==> src/rtl/noc_traffic_gen.sv <==
// Per-node multi-flit packet injector with destination patterns, VC rotation, gaps and a packet budget.
// Define NOC_TRAFFIC_RANDOM_DEST_EN to build the LFSR that drives the random destination mode (11).
module noc_traffic_gen #(
    parameter int NUM_OF_NODES            = 8,
    parameter int FLIT_DATA_WIDTH         = 16,
    parameter int NUM_OF_VIRTUAL_CHANNELS = 2,
    parameter int NODE_ID                 = 0,
    parameter int PACKET_LENGTH           = 4,
    parameter int NUM_PACKETS             = 16,
    parameter int GAP_CYCLES              = 2,
    localparam int DEST_NODE_WIDTH  = $clog2(NUM_OF_NODES),
    localparam int VC_W             = $clog2(NUM_OF_VIRTUAL_CHANNELS),
    localparam int FLIT_TOTAL_WIDTH = 2 + VC_W + FLIT_DATA_WIDTH
) (
    input  logic                          clk,
    input  logic                          reset,
    input  logic                          enable,
    input  logic [1:0]                    mode,
    input  logic [DEST_NODE_WIDTH-1:0]    fixed_dest,
    output logic [FLIT_TOTAL_WIDTH-1:0]   flit_out,
    output logic                          flit_valid,
    input  logic                          flit_ready,
    output logic [15:0]                   packets_sent,
    output logic                          busy,
    output logic                          done
);

    localparam int DW  = DEST_NODE_WIDTH;
    localparam int FDW = FLIT_DATA_WIDTH;
    localparam int FTW = FLIT_TOTAL_WIDTH;
    localparam int HW  = FLIT_DATA_WIDTH / 2;

    localparam logic [DW-1:0] SELF_ID   = DW'(NODE_ID);
    localparam logic [DW-1:0] NEXT_ID   = DW'(NODE_ID + 1);
    localparam logic [DW-1:0] ACROSS_ID = DW'(NODE_ID + NUM_OF_NODES / 2);

    localparam logic [15:0] LAST_BODY_IDX = 16'(PACKET_LENGTH - 2);
    localparam logic [15:0] GAP_LAST      = 16'(GAP_CYCLES - 1);

    localparam logic [1:0] T_HEAD    = 2'b01;
    localparam logic [1:0] T_BODY    = 2'b10;
    localparam logic [1:0] T_TAIL    = 2'b00;
    localparam logic [1:0] T_HONLY   = 2'b11;
    localparam logic [1:0] HEAD_TYPE = (PACKET_LENGTH == 1) ? T_HONLY : T_HEAD;

    typedef enum logic [2:0] {S_IDLE, S_HEAD, S_BODY, S_TAIL, S_GAP, S_FIN} state_t;

    state_t            state_q;
    logic [FTW-1:0]    flit_q;
    logic              valid_q;
    logic              busy_q;
    logic              done_q;
    logic [15:0]       sent_q;
    logic [15:0]       idx_q;
    logic [15:0]       gap_q;
    logic [VC_W-1:0]   vc_q;

    logic              xfer;
    logic              head_xfer;
    logic              last_xfer;
    logic              budget_hit;
    logic              exhausted;
    logic              start_head;
    logic [DW-1:0]     pattern_d;
    logic [DW-1:0]     dest_d;
    logic [VC_W-1:0]   vc_d;
    logic [FDW-1:0]    head_pay_d;
    logic [FTW-1:0]    head_flit_d;
    logic [15:0]       sent_d;
    logic [15:0]       idx_d;

    function automatic logic [FTW-1:0] data_flit(input logic [1:0] t, input logic [VC_W-1:0] vc,
                                                 input logic [15:0] seq, input logic [15:0] idx);
        logic [HW-1:0] s;
        logic [HW-1:0] i;
        s = HW'(seq);
        i = HW'(idx);
        return {t, vc, FDW'({s, i})};
    endfunction

    assign xfer      = valid_q && flit_ready;
    assign head_xfer = xfer && (state_q == S_HEAD);
    assign last_xfer = xfer && ((state_q == S_TAIL) || (state_q == S_HEAD && PACKET_LENGTH == 1));

`ifdef NOC_TRAFFIC_RANDOM_DEST_EN
    logic [15:0] lfsr_q;
    logic [15:0] lfsr_d;

    // Galois step on every head transfer; the value already stepped this cycle seeds a head issued in the same cycle
    assign lfsr_d = head_xfer ? (lfsr_q[0] ? ((lfsr_q >> 1) ^ 16'hB400) : (lfsr_q >> 1)) : lfsr_q;

    always_ff @(posedge clk) begin
        if (reset) begin
            lfsr_q <= 16'hACE1 ^ 16'(NODE_ID);
        end else begin
            lfsr_q <= lfsr_d;
        end
    end
`endif

    always_comb begin
        pattern_d = fixed_dest;
        case (mode)
            2'b01:   pattern_d = NEXT_ID;
            2'b10:   pattern_d = ACROSS_ID;
`ifdef NOC_TRAFFIC_RANDOM_DEST_EN
            2'b11:   pattern_d = lfsr_d[DW-1:0];
`else
            2'b11:   pattern_d = fixed_dest;
`endif
            default: pattern_d = fixed_dest;
        endcase
    end

    assign dest_d      = (pattern_d == SELF_ID) ? NEXT_ID : pattern_d;
    assign vc_d        = last_xfer ? vc_q + VC_W'(1) : vc_q;
    assign head_pay_d  = (FDW'(dest_d) << (FDW - DW)) | (FDW'(SELF_ID) << (FDW - 2 * DW));
    assign head_flit_d = {HEAD_TYPE, vc_d, head_pay_d};
    assign sent_d      = (sent_q == 16'hFFFF) ? sent_q : sent_q + 16'd1;
    assign idx_d       = idx_q + 16'd1;
    assign budget_hit  = (NUM_PACKETS != 0) && (32'(sent_q) + 32'd1 >= 32'(NUM_PACKETS));
    assign exhausted   = (NUM_PACKETS != 0) && (32'(sent_q) >= 32'(NUM_PACKETS));

    // A new head may follow the tail directly only when no gap is configured
    assign start_head = enable && (((state_q == S_IDLE) && !exhausted) ||
                                   ((state_q == S_GAP) && (gap_q == GAP_LAST)) ||
                                   (last_xfer && !budget_hit && GAP_CYCLES == 0));

    always_ff @(posedge clk) begin
        if (reset) begin
            state_q <= S_IDLE;
            flit_q  <= '0;
            valid_q <= 1'b0;
            busy_q  <= 1'b0;
            done_q  <= 1'b0;
            sent_q  <= 16'd0;
            idx_q   <= 16'd0;
            gap_q   <= 16'd0;
            vc_q    <= '0;
        end else begin
            if (last_xfer) begin
                sent_q  <= sent_d;
                vc_q    <= vc_d;
                valid_q <= 1'b0;
                busy_q  <= 1'b0;
                if (budget_hit) begin
                    state_q <= S_FIN;
                    done_q  <= 1'b1;
                end else if (GAP_CYCLES > 0) begin
                    state_q <= S_GAP;
                    gap_q   <= 16'd0;
                end else begin
                    state_q <= S_IDLE;
                end
            end else begin
                case (state_q)
                    S_HEAD: begin
                        if (xfer) begin
                            idx_q <= 16'd1;
                            if (PACKET_LENGTH == 2) begin
                                state_q <= S_TAIL;
                                flit_q  <= data_flit(T_TAIL, vc_q, sent_q, 16'd1);
                            end else begin
                                state_q <= S_BODY;
                                flit_q  <= data_flit(T_BODY, vc_q, sent_q, 16'd1);
                            end
                        end
                    end
                    S_BODY: begin
                        if (xfer) begin
                            idx_q <= idx_d;
                            if (idx_q == LAST_BODY_IDX) begin
                                state_q <= S_TAIL;
                                flit_q  <= data_flit(T_TAIL, vc_q, sent_q, idx_d);
                            end else begin
                                flit_q  <= data_flit(T_BODY, vc_q, sent_q, idx_d);
                            end
                        end
                    end
                    S_GAP: begin
                        if (gap_q == GAP_LAST) begin
                            state_q <= S_IDLE;
                        end else begin
                            gap_q <= gap_q + 16'd1;
                        end
                    end
                    default: ;
                endcase
            end
            if (start_head) begin
                state_q <= S_HEAD;
                flit_q  <= head_flit_d;
                valid_q <= 1'b1;
                busy_q  <= 1'b1;
            end
        end
    end

    assign flit_out     = flit_q;
    assign flit_valid   = valid_q;
    assign packets_sent = sent_q;
    assign busy         = busy_q;
    assign done         = done_q;

endmodule
==> config.mk <==
export PLATFORM = asap7
export DESIGN_NAME = noc_traffic_gen
export DESIGN_NICKNAME = d
export VERILOG_FILES = /design/src/rtl/noc_traffic_gen.sv
export SDC_FILE = /design/constraint.sdc
export NUM_CORES = 1
export LEC_CHECK = 0
export ABC_AREA = 1
export BUFFER_PORTS_ARGS = -buffer_cell BUFx3_ASAP7_75t_R
export CORE_MARGIN = 1
export CORE_UTILIZATION = 50
export CORNER = BC
export CTS_CLUSTER_DIAMETER = 10
export DETAILED_ROUTE_END_ITERATION = 8
export HOLD_SLACK_MARGIN = 6.0
export MAX_ROUTING_LAYER = M5
export PLACE_DENSITY = 0.78
export SLEW_MARGIN = 20
export SYNTH_ARGS = -nofsm -noshare
export SYNTH_HDL_FRONTEND = slang
export SYNTH_SLANG_ARGS = --single-unit
==> constraint.sdc <==
# times in ps, capacitances in fF
create_clock -name clk -period 750 [get_ports clk]
set_clock_uncertainty 5 [all_clocks]
set_input_delay 37.5 -clock clk [delete_from_list [all_inputs] [get_ports clk]]
set_output_delay 37.5 -clock clk [all_outputs]
set_load 5 [all_outputs]
# [Yosys cells after proc, flatten, opt, wreduce, memory -nomap -nowiden]
# Index checks and enable logic that the tools add are counted.
[word_totals] elab_cells=92 out_inout_bits=38 regBits=73 in_bits=9
[classes] add_sub_neg=5 n_reduce_logical=23 n_eq_ne=24 bitwise_logic=2 n_mux=26 magnitude_cmp=2
[op_table] op="$mux 16" n=6
[op_table] op="$mux 19" n=3
[op_table] op="$add 16x1->16 const B" n=3
[op_table] op="$pmux 19 s2" n=1
[op_table] op="$mux 18" n=2
[op_table] op="$pmux 16 s2" n=1
[op_table] op="$mux 3" n=6
[op_table] op="$add 16x1->17 const B" n=1
[op_table] op="$ge 17x5->1 const B" n=1
[op_table] op="$eq 16x1->1 const B" n=1
[op_table] op="$eq 16x16->1 const B" n=1
[op_table] op="$eq 16x2->1 const B" n=1
[op_table] op="$ge 16x5->1 const B" n=1
[op_table] op="$ne 3x3->1 const B" n=5
[op_table] op="$ne 4x4->1 const B" n=3
[op_table] op="$reduce_and 5->1" n=2
[op_table] op="$pmux 3 s3" n=1
[op_table] op="$ne 2x2->1 const B" n=4
[op_table] op="$reduce_and 4->1" n=2
[op_table] op="$eq 3x2->1 const B" n=2
[op_table] op="$logic_not 3->1" n=2
[op_table] op="$pmux 3 s2" n=1
[op_table] op="$reduce_bool 2->1" n=3
[op_table] op="$logic_and 1x1->1" n=5
[op_table] op="18 further kinds" n=24

# [Depth between registers and ports, before layout]
# Gate-level depths: netlist of run 1.
[depth] depth_word=7 mapped_depth=13 depth_no_buf=11

# [Least setup slack after synthesis of run 1]
# Ideal clock, no wire load.
[synth_timing] path_kind="register to register" start="reg sent_q[0], in the netlist packets_sent[0]" end="reg done_q, in the netlist done" stages_incl_launch_ff=12 arrival_time_ps=242.0 setup_time_ps=15.1 setup_slack_ps=487.9 period_less_slack_ps=262.1 path_cell_list="DFFHQNx1 -> NOR2x2 -> NAND2x2 -> NOR2x2 -> NAND2x2 -> XOR2x1 -> INVx2 -> NAND2x1 -> NOR2x1 -> AOI21x1 -> BUFx6f -> OA21x2"
[synth_via] elab_chain_len=3
[synth_rtl] item="from (decl)" line_no="53" text="logic [15:0] sent_q;"
[synth_rtl] item="from (signal assigned)" line_no="142" text="sent_q <= sent_d;"
[synth_rtl] item="$add 16x1->17" line_no="121" text="assign budget_hit = (NUM_PACKETS != 0) && (32'(sent_q) + 32'd1 >= 32'(NUM_PACKETS));"
[synth_rtl] item="$ge 17x5->1" line_no="121"
[synth_rtl] item="$reduce_and 2->1 (no source line)"
[synth_rtl] item="to (signal assigned)" line_no="135" text="done_q <= 1'b0;"
[synth_rtl] item="to (signal assigned)" line_no="148" text="done_q <= 1'b1;"
[synth_rtl] item="to (decl)" line_no="52" text="logic done_q;"
# Every way passes these cells.
# A chain may end at the register's enable or synchronous reset.

==> results of run 1 <==
registers in the layout, summed over array words and instances (netlist names):
name,cells
flit_out,19
busy,1
vc_q,1
idx_q,16
state_q,3
gap_q,16
packets_sent,16
done,1
metrics by stage:
stage          power [mW]  utilization, %  instances  hold WS, ps  setup slack [ps]
6_report           0.2964           56.81        690        14.22             387.0
5_1_grt            0.3028           56.81        690        13.18             371.9
4_1_cts            0.2976           56.70        689        13.59             391.0
3_5_place_dp       0.1795           55.11        674        40.35             395.0
3_3_place_gp       0.1793           55.11        674        39.69             400.7
2_1_floorplan      0.1747               -        566        37.48             487.9
cell usage after synthesis (all sizes together):
master / count / area share, %
DFFHQN: 73 / 31
NOR2: 70 / 9.7
OA21: 28 / 4.2
OR2: 1 / 0.13
AO32: 1 / 0.17
OR4: 2 / 0.30
AND4: 12 / 1.8
AOI221: 1 / 0.30
NAND3: 23 / 5.5
NOR3: 5 / 1.2
INV: 95 / 6.2
AOI22: 1 / 0.22
BUF: 22 / 2.8
NAND2: 48 / 6.6
AO221: 1 / 0.22
OAI21: 38 / 6.6
AND5: 2 / 0.34
AOI211: 3 / 0.78
MAJ: 1 / 0.19
AOI21: 40 / 6.9
OR5: 4 / 0.69
AND3: 22 / 2.8
XOR2: 14 / 3.4
AO21: 31 / 4.0
AND2: 28 / 3.6
cell type report:
class | count | area, um2
Tap cell | 84 | 2.449
Clock buffer | 15 | 2.085
Fill cell | 691 | 56.60
Sequential cell | 73 | 21.29
Timing Repair Buffer | 47 | 4.170
Multi-Input combinational cell | 376 | 40.26
Inverter | 95 | 4.199
cell families (layout without fill, tap and decap cells):
kind of cell	count (synthesis)	in the layout	synth area share [%]
flip-flops	73	73	31.47
XOR/XNOR	14	14	3.363
buffers and inverters	117	157	9.011
adder cells (fa/ha/maj)	1	1	0.1940
AO/OA/AOI/OAI	144	144	23.37
AND/OR/NAND/NOR	217	217	32.59
metal layers:
metal / vias up / global-route usage, % / part of all wire [%]
M5: 0 / 2.445 / 2.5
M3: 218 / 16.91 / 48
M7: - / - / 0
M4: 35 / 1.837 / 6.6
M2: 2531 / 19.87 / 43
M1: 1903 / - / -
M6: 0 / - / 0
path summary, 6_finish.rpt:
check,from,to,slack (ps),cells past startpoint
worst min register to register,idx_q[13],idx_q[13],41,1
worst max-delay path,busy,state_q[0],387,10
worst max register to register,busy,state_q[0],387,10
worst min-delay path,fixed_dest[0],flit_out[13],14,4
power by group through the flow:
stage / logic (mW) / registers [mW] / clock network [mW]
after floorplan: 0.0199 / 0.155 / 0
after global placement: 0.0245 / 0.155 / 0
after detailed placement: 0.0246 / 0.155 / 0
after CTS: 0.0247 / 0.149 / 0.124
after global routing: 0.0257 / 0.149 / 0.128
final: 0.0245 / 0.149 / 0.122
critical path, delay by kind of cell (launching register included):
| kind | cells | cell delay [ps] |
|---|---|---|
| AO/OA/AOI/OAI | 5 | 101 |
| buffers and inverters | 3 | 111 |
| flip-flops | 1 | 36 |
| AND/OR/NAND/NOR | 2 | 86 |
==> impl_results.md, run 1 <==
- Outcome: finished clean
- Port buffer count: 46
- Detailed Place HPWL: 891.6 um
- P_sw: 68.07 uW
- Setup CP Type: flip-flop to flip-flop
- Core Rows: 42
- Unique cell type count in the Yosys netlist: 31
- M4 wire length: 80 um
- CP required: roughly 800 ps
- Post-CTS Setup Repair Bufs: 0
- Root Buffer: BUFx4
- Largest net degree at the start of global routing: 37
- First-pass GRT wire length: 2021 um
- Vias in the first global route: roughly 4500
- Worst-path fanout max: 26
- Internal power: between 200 and 250 uW
- Comb pwr share: 8.3%
- Vias: 4687
- Critical path's largest stage delay: 89 ps
- Fin crit share: 48.40%
- Dpl cell area: 72.21 um2
- VDD IR max: 1.335 mV
- Area growth from synthesis to layout: 10.07%
- ANT nets after route: 0
- Ant. Diodes: 0
- Fin area: 74.45 um2
- Startpoint Class: flip-flop
- Gate Count Post-Synth: about 570
- Die ar.: 185.8 um2
- Commonest cells after routing, fill and taps aside: INVx1, DFFHQNx1, NOR2x1
- Placeable Area: 131.0 um2
- Worst-Skew Late Latency: 47 ps
- Endpoints failing setup: 0
- 1st-iter DRT viols: a little under 100
- RSZ-0062 raised after global routing: false
- M2 wire length: 516 um
- Fin. Hold Viols: 0
- M3 routed WL: between 500 and 600 um
- CTS tree: built
- Switching part of the total power: 22.97%
- Clock group share of total power: 41.3%
- Leading cell type in the layout, fill and taps excluded: INVx1
- Synth warnings: 1
- Slew headroom: a little over half
- Critical Path End Type: flip-flop
- Power per Cell Area: approximately 4000 mW/mm2
- Crit path cell chain: INVx1, AND2x2, OA21x2, INVx1, NOR2x1, INVx1, AO21x1, AOI21x1, OAI21x1, AOI21x1
- Tmin final: 363.0 ps
- H-tree Lvls: 3
- Fin. max-slew vios: 0
- Peak Freq: 2755 MHz
- Top-Level Pins: between 40 and 50
- Die W: 13.63 um
- Num CTS Buffers: 9
- Hold Crit Class: input pin to flip-flop
- Max_cap viols: 0
- Aggregate global-route resource usage: 11.01%
- Total congestion overflow: 0
- Clock transition at path regs: 17 ps
- Most frequent CP cell: INVx1
- Syn_nets: 575
- Via/cell ratio: approximately 6.8
- Hold Buf Count CTS: 0
- Measured slew at the worst slew-check pin: 150.3 ps
- Clk buf depth: 2
- GP Congestion: approximately 0.60
- Lkg Pwr: 47.83 nW
- Seq/Total Area, Yosys: roughly a third
- Resize count post-CTS: 0
- Crit-path slowest cell: INVx1
- Die height: approximately 14 um
- First-pass iteration count of the detailed router: 4
- Final WL: 1212 um
- Avg Inst Size Synth: ~0.12 um2
- WL per Instance: 1.757 um
- CTS sink count: 73
- Final TNS setup: 0 ps
- WP data arrival: 391 ps
- FF+latch count, synth: 73
- Flop pwr share: 50.4%
- Fin nets: 611
- Synth Cell Area: approximately 68 um2
- Initial core utilization: between 50% and 60%
- Share of cells above drive strength 1: 24.09%
- DRC violations left: 0
(Power assumes the default switching activity.)
==> inputs of run 2 (changes only) <==
==> constraint.sdc (replaced) <==
# times in ps, capacitances in fF
create_clock -name clk -period 350 [get_ports clk]
set_clock_uncertainty 5 [all_clocks]
set_input_delay 17.5 -clock clk [delete_from_list [all_inputs] [get_ports clk]]
set_output_delay 17.5 -clock clk [all_outputs]
set_load 5 [all_outputs]
==> run 2 against run 1 <==
  * Maximum frequency up 25%
  * Power increased by 110%
  * Non-clock buffer count grew 18
  * Worst hold slack worse by 3.1 ps
  * Design area rose by 1.8%
  * Worst setup slack got worse by 330 ps
  * Flip-flop and latch count unchanged
  * Register-to-register slack worse by 330 ps
  * Clock power rose by 110%
  * Sequential power rose by 110%
  * Highest routed layer unchanged
  * Via count down 0.55%
==> impl_results.md, run 2 (synthesized netlist as in run 1, its figures left out) <==
- Lkg Pwr: 48.94 nW (was 47.83 nW)
- Root Buffer: BUFx4 (unchanged)
- GP Congestion: 0.5766 (was 0.5964)
- Final Util: 57.82% (was 56.81%)
- 1st-iter DRT viols: 55 (was 99)
- Share of cells above drive strength 1: 26.40% (was 24.09%)
- WP data arrival: 319 ps (was 391 ps)
- Final TNS setup: 0 ps (unchanged)
- Fin crit share: 82.97% (was 48.40%)
- Startpoint Class: flip-flop (unchanged)
- Final WL: 1224 um (was 1212 um)
- Hold Crit Class: input pin to flip-flop (unchanged)
- Commonest cells after routing, fill and taps aside: INVx1, DFFHQNx1, NOR2x1 (unchanged)
- Worst hold start: flit_ready (was fixed_dest[0])
- Port buffer count: 46 (unchanged)
- ANT nets after route: 0 (unchanged)
- VDD IR max: 2.727 mV (was 1.335 mV)
- Core Rows: 42 (unchanged)
- Endpoints failing setup: 0 (unchanged)
- Worst-path fanout max: 12 (was 26)
- First-pass iteration count of the detailed router: 3 (was 4)
- Largest register FFs: 19 (unchanged)
- Vias in the first global route: 4592 (was 4483)
- Fin nets: 629 (was 611)
- CTS sink count: 73 (unchanged)
- Power Total: 634.2 uW (was 296.4 uW)
- Post-CTS Setup Repair Bufs: 0 (unchanged)
- CP required: 379 ps (was 778 ps)
- Outcome: finished clean (unchanged)
- Max_cap viols: 0 (unchanged)
- Worst Setup SP: packets_sent[5] (was busy)
- Setup CP Type: flip-flop to flip-flop (unchanged)
- Measured slew at the worst slew-check pin: 130.1 ps (was 150.3 ps)
- Worst reg2reg path startpoint: packets_sent[5] (was busy)
- Die height: 13.63 um (unchanged)
- Die ar.: 185.8 um2 (unchanged)
- Area growth from synthesis to layout: 12.03% (was 10.07%)
- Aggregate global-route resource usage: 11.25% (was 11.01%)
- Min Hold Slack: 11.16 ps (was 14.22 ps)
- DRC violations left: 0 (unchanged)
- Num CTS Buffers: 9 (unchanged)
- First-pass GRT wire length: 2074 um (was 2021 um)
- CTS tree: built (unchanged)
- Top-Level Pins: 47 (unchanged)
- Fill cells: 686 (was 691)
- Resize count post-CTS: 0 (unchanged)
- Fin. max-slew vios: 0 (unchanged)
- Slew headroom: 59.34% (was 53.03%)
- Leading cell type in the layout, fill and taps excluded: INVx1 (unchanged)
- Clk buf depth: 2 (unchanged)
- Via/cell ratio: 6.574 (was 6.793)
- WL per Instance: 1.726 um (was 1.757 um)
- Worst-Skew Late Latency: 47 ps (about the same)
- Largest net degree at the start of global routing: 37 (unchanged)
- Clock transition at path regs: 19 ps (was 17 ps)
- Die W: 13.63 um (unchanged)
- Sequential Area: 21.29 um2 (unchanged)
- Peak Freq: 3444 MHz (was 2755 MHz)
- Critical Path End Type: flip-flop (unchanged)
- Multi-input gate area: 40.26 um2 (unchanged)
- Detailed Place HPWL: 915.3 um (was 891.6 um)
- Tmin final: 290.4 ps (was 363.0 ps)
- Power per Cell Area: 8370 mW/mm2 (was 3981 mW/mm2)
- Total congestion overflow: 0 (unchanged)
- Placeable Area: 131.0 um2 (unchanged)
- Ant. Diodes: 0 (unchanged)
- Worst R2R Setup Slack: 60 ps (was 387 ps)
- Initial core utilization: 51.61% (unchanged)
- RSZ-0062 raised after global routing: false (unchanged)
- Vias: 4661 (was 4687)
- Fin. Hold Viols: 0 (unchanged)
- H-tree Lvls: 3 (unchanged)
-- run 2: cell types whose count changed in the layout (fill, tap and decap cells not counted) --
cell    delta
BUFx4f     +1
BUFx3      +7
BUFx6f     -1
BUFx12     -1
BUFx2     +11
INVx3      +1
INVx5      +1
-- run 2: what timing repair did --
action | 4_1_cts | 5_1_grt
setup endpoints to repair | 0 | 0
hold buffers | 12 | 0
endpoints found under the hold margin | 20 | 0
-- run 2: layout make-up --
type	instances	share of cell area, %
Clock inverter	2	0.2309
Clock buffer	14	2.501
Multi-Input combinational cell	376	53.13
Timing Repair Buffer	65	7.273
Tap cell	84	3.233
Inverter	95	5.542
Sequential cell	73	28.09
-- run 2: power breakdown --
part	leakage (nW)	internal [mW]	switching [mW]
logic	35.2	0.0228	0.0344
clock network	1.72	0.139	0.118
registers	12.0	0.318	0.00205
-- run 2: layer usage --
layer / wire length, um / GRT usage [%]
M2: 494 / 20.11
M3: 599 / 17.30
M4: 104 / 2.034
M5: 26 / 2.491
M6: 0 / -
M7: 0 / -
-- run 2: metrics by stage --
step	setup WS, ps	cells	area [um2]
finish	59.61	709	75.77
global route	48.87	709	75.77
CTS	60.70	709	75.77
detailed placement	65.79	681	72.83
global placement	71.39	681	72.83
floorplan	87.91	566	67.64
-- run 2: worst max-delay path, stage by stage (launching register included) --
cell      delay, ps
DFFHQNx1         60
NOR2x2           20
NAND3x1          30
XOR2x2           32
NAND2x1          12
NOR2x1           12
INVx1             9
NOR2x1           10
AOI21x1          28
BUFx3            34
OAI21x1          12
AOI21x1           9
-- run 2: worst paths after layout --
| check | cells after the start | end |
|---|---|---|
| worst min-delay path | 5 | idx_q[5] |
| worst max-delay path | 11 | gap_q[7] |
| worst max register to register | 11 | gap_q[7] |
| worst min register to register | 1 | idx_q[13] |
==> inputs of run 3 (changes only) <==
==> constraint.sdc (replaced) <==
# times in ps, capacitances in fF
create_clock -name clk -period 300 [get_ports clk]
set_clock_uncertainty 5 [all_clocks]
set_input_delay 15 -clock clk [delete_from_list [all_inputs] [get_ports clk]]
set_output_delay 15 -clock clk [all_outputs]
set_load 5 [all_outputs]
==> run 3 against run 2 <==
  * Critical path depth grew 2
  * Clock power is 18% higher
  * Non-clock buffer count is 8 higher
  * Global-route usage up 0.061 points
  * Utilization grew 0.51 points
  * Sequential share of layout area fell by 0.25 points
  * Largest cell class unchanged
==> impl_results.md, run 3 (synthesized netlist as in run 1, its figures left out) <==
- M3 routed WL: 618 um (was 599 um)
- Fin. max-slew vios: 0 (unchanged)
- Tmin final: 281.9 ps (was 290.4 ps)
- Multi-input gate area: 40.26 um2 (unchanged)
- P_sw: 190.1 uW (was 154.1 uW)
- Crit path cell chain: NOR2x2, NAND2x2, NOR2x2, NAND2x2, XOR2x1, INVx2, NAND2x1, NOR2x1, AOI21x1, BUFx3, OAI21x1, AOI21x1, BUFx2 (was NOR2x2, NAND3x1, XOR2x2, NAND2x1, NOR2x1, INVx1, NOR2x1, AOI21x1, BUFx3, OAI21x1, AOI21x1)
- Hold Crit Class: input pin to flip-flop (unchanged)
- Largest net degree at the start of global routing: 37 (unchanged)
- VDD IR max: 3.786 mV (was 2.727 mV)
- Placeable Area: 131.0 um2 (unchanged)
- Sequential Area: 21.29 um2 (unchanged)
- Outcome: finished clean (unchanged)
- Die W: 13.63 um (unchanged)
- M2 wire length: 494 um (unchanged)
- M4 wire length: 96 um (was 104 um)
- First-pass iteration count of the detailed router: 3 (unchanged)
- Root Buffer: BUFx4 (unchanged)
- Initial core utilization: 51.61% (unchanged)
- Switching part of the total power: 25.56% (was 24.30%)
- Vias: 4702 (was 4661)
- First-pass GRT wire length: 2053 um (was 2074 um)
- Min Hold Slack: 8.448 ps (was 11.16 ps)
- Crit-path slowest cell: DFFHQNx1 (unchanged)
- Measured slew at the worst slew-check pin: 119.8 ps (was 130.1 ps)
- Clock group share of total power: 40.7% (was 40.5%)
- Internal power: 553.4 uW (was 480.0 uW)
- RSZ-0062 raised after global routing: false (unchanged)
- Critical path's largest stage delay: 50 ps (was 60 ps)
- GP Congestion: 0.5744 (was 0.5766)
- Via/cell ratio: 6.558 (was 6.574)
- Port buffer count: 46 (unchanged)
- Die ar.: 185.8 um2 (unchanged)
- Fin. Hold Viols: 0 (unchanged)
- WP data arrival: 318 ps (was 319 ps)
- Total congestion overflow: 0 (unchanged)
- CTS tree: built (unchanged)
- Aggregate global-route resource usage: 11.31% (was 11.25%)
- 1st-iter DRT viols: 57 (was 55)
- Largest register FFs: 19 (unchanged)
- Comb pwr share: 9.2% (was 9.0%)
- Clk buf depth: 2 (unchanged)
- Vias in the first global route: 4506 (was 4592)
- H-tree Lvls: 3 (unchanged)
- Critical Path End Type: flip-flop (unchanged)
- Area growth from synthesis to layout: 13.02% (was 12.03%)
- Num CTS Buffers: 9 (unchanged)
- Ant. Diodes: 0 (unchanged)
- Top-Level Pins: 47 (unchanged)
- Startpoint Class: flip-flop (unchanged)
- Max_cap viols: 0 (unchanged)
- Final WL: 1250 um (was 1224 um)
- Flop pwr share: 50.1% (was 50.4%)
- WL per Instance: 1.743 um (was 1.726 um)
- CP required: 336 ps (was 379 ps)
- Leading cell type in the layout, fill and taps excluded: INVx1 (unchanged)
- Worst-Skew Late Latency: 48 ps (was 47 ps)
- DRC violations left: 0 (unchanged)
- Clock transition at path regs: 19 ps (about the same)
- Lkg Pwr: 49.81 nW (was 48.94 nW)
- CTS sink count: 73 (unchanged)
- Detailed Place HPWL: 920.9 um (was 915.3 um)
- ANT nets after route: 0 (unchanged)
- Fin crit share: 93.95% (was 82.97%)
- Core Rows: 42 (unchanged)
- Final TNS setup: 0 ps (unchanged)
- Endpoints failing setup: 0 (unchanged)
- Worst-path fanout max: 18 (was 12)
- Die height: 13.63 um (unchanged)
- Commonest cells after routing, fill and taps aside: INVx1, DFFHQNx1, NOR2x1 (unchanged)
- Power Total: 743.6 uW (was 634.2 uW)
- Slew headroom: 62.57% (was 59.34%)
- Fin nets: 637 (was 629)
- Share of cells above drive strength 1: 27.33% (was 26.40%)
- Fill cells: 700 (was 686)
- Power per Cell Area: 9727 mW/mm2 (was 8370 mW/mm2)
- Final Util: 58.33% (was 57.82%)
- Setup CP Type: flip-flop to flip-flop (unchanged)
- Post-CTS Setup Repair Bufs: 0 (unchanged)
- Peak Freq: 3548 MHz (was 3444 MHz)
run 3: cell types whose count changed in the layout (fill, tap and decap cells not counted), sizes merged:
cell	change
BUF	+6
INV	+2
run 3: path summary, 6_finish.rpt:
check                  startpoint         end  slack (ps)  cells past startpoint
hold / removal              reset    idx_q[5]           8                      3
hold reg to reg         idx_q[13]   idx_q[13]          40                      1
setup / recovery  packets_sent[0]  state_q[0]          18                     13
setup reg to reg  packets_sent[0]  state_q[0]          18                     13
run 3: metrics by stage:
step,cell area (um2),setup slack [ps],cells
finish,76.44,18.15,717
global route,76.44,8.069,717
CTS,76.44,23.71,717
detailed placement,73.35,34.46,687
global placement,73.35,38.83,687
floorplan,67.64,37.91,566
run 3: layout make-up:
cell class | instances | area share (%)
Multi-Input combinational cell | 376 | 52.66
Timing Repair Buffer | 73 | 8.087
Clock buffer | 12 | 2.232
Inverter | 95 | 5.493
Sequential cell | 73 | 27.85
Tap cell | 84 | 3.204
Clock inverter | 4 | 0.4768
run 3: power by group through the flow:
| stage | registers [mW] | logic, mW | clock network, mW |
|---|---|---|---|
| finish | 0.373 | 0.0681 | 0.303 |
| global route | 0.373 | 0.0716 | 0.316 |
| CTS | 0.373 | 0.0686 | 0.304 |
| detailed placement | 0.387 | 0.0632 | 0 |
| global placement | 0.387 | 0.0627 | 0 |
| floorplan | 0.387 | 0.0498 | 0 |
run 3: worst max-delay path: cells and delay by family (launching register included):
kind,cells,cell delay (ps)
and+or+nand+nor,6,99
DFF,1,50
AOI/OAI and AO/OA,3,32
xor gates and xnor gates,1,24
buffers and inverters,3,54
run 3: per-layer routing:
layer | up-vias | share of wire, % | global-route usage [%]
M1 | 1957 | - | -
M3 | 213 | 49 | 17.13
M6 | 0 | 0 | -
M4 | 40 | 7.7 | 2.558
M2 | 2492 | 40 | 19.48
M5 | 0 | 3.3 | 3.176
M7 | - | 0 | -
run 3: what timing repair did:
| item | in CTS | in global routing |
|---|---|---|
| hold buffers | 14 | 0 |
| hold endpoints to repair | 37 | 0 |
| resized for setup | 0 | 0 |
| endpoints found under the setup margin | 0 | 0 |
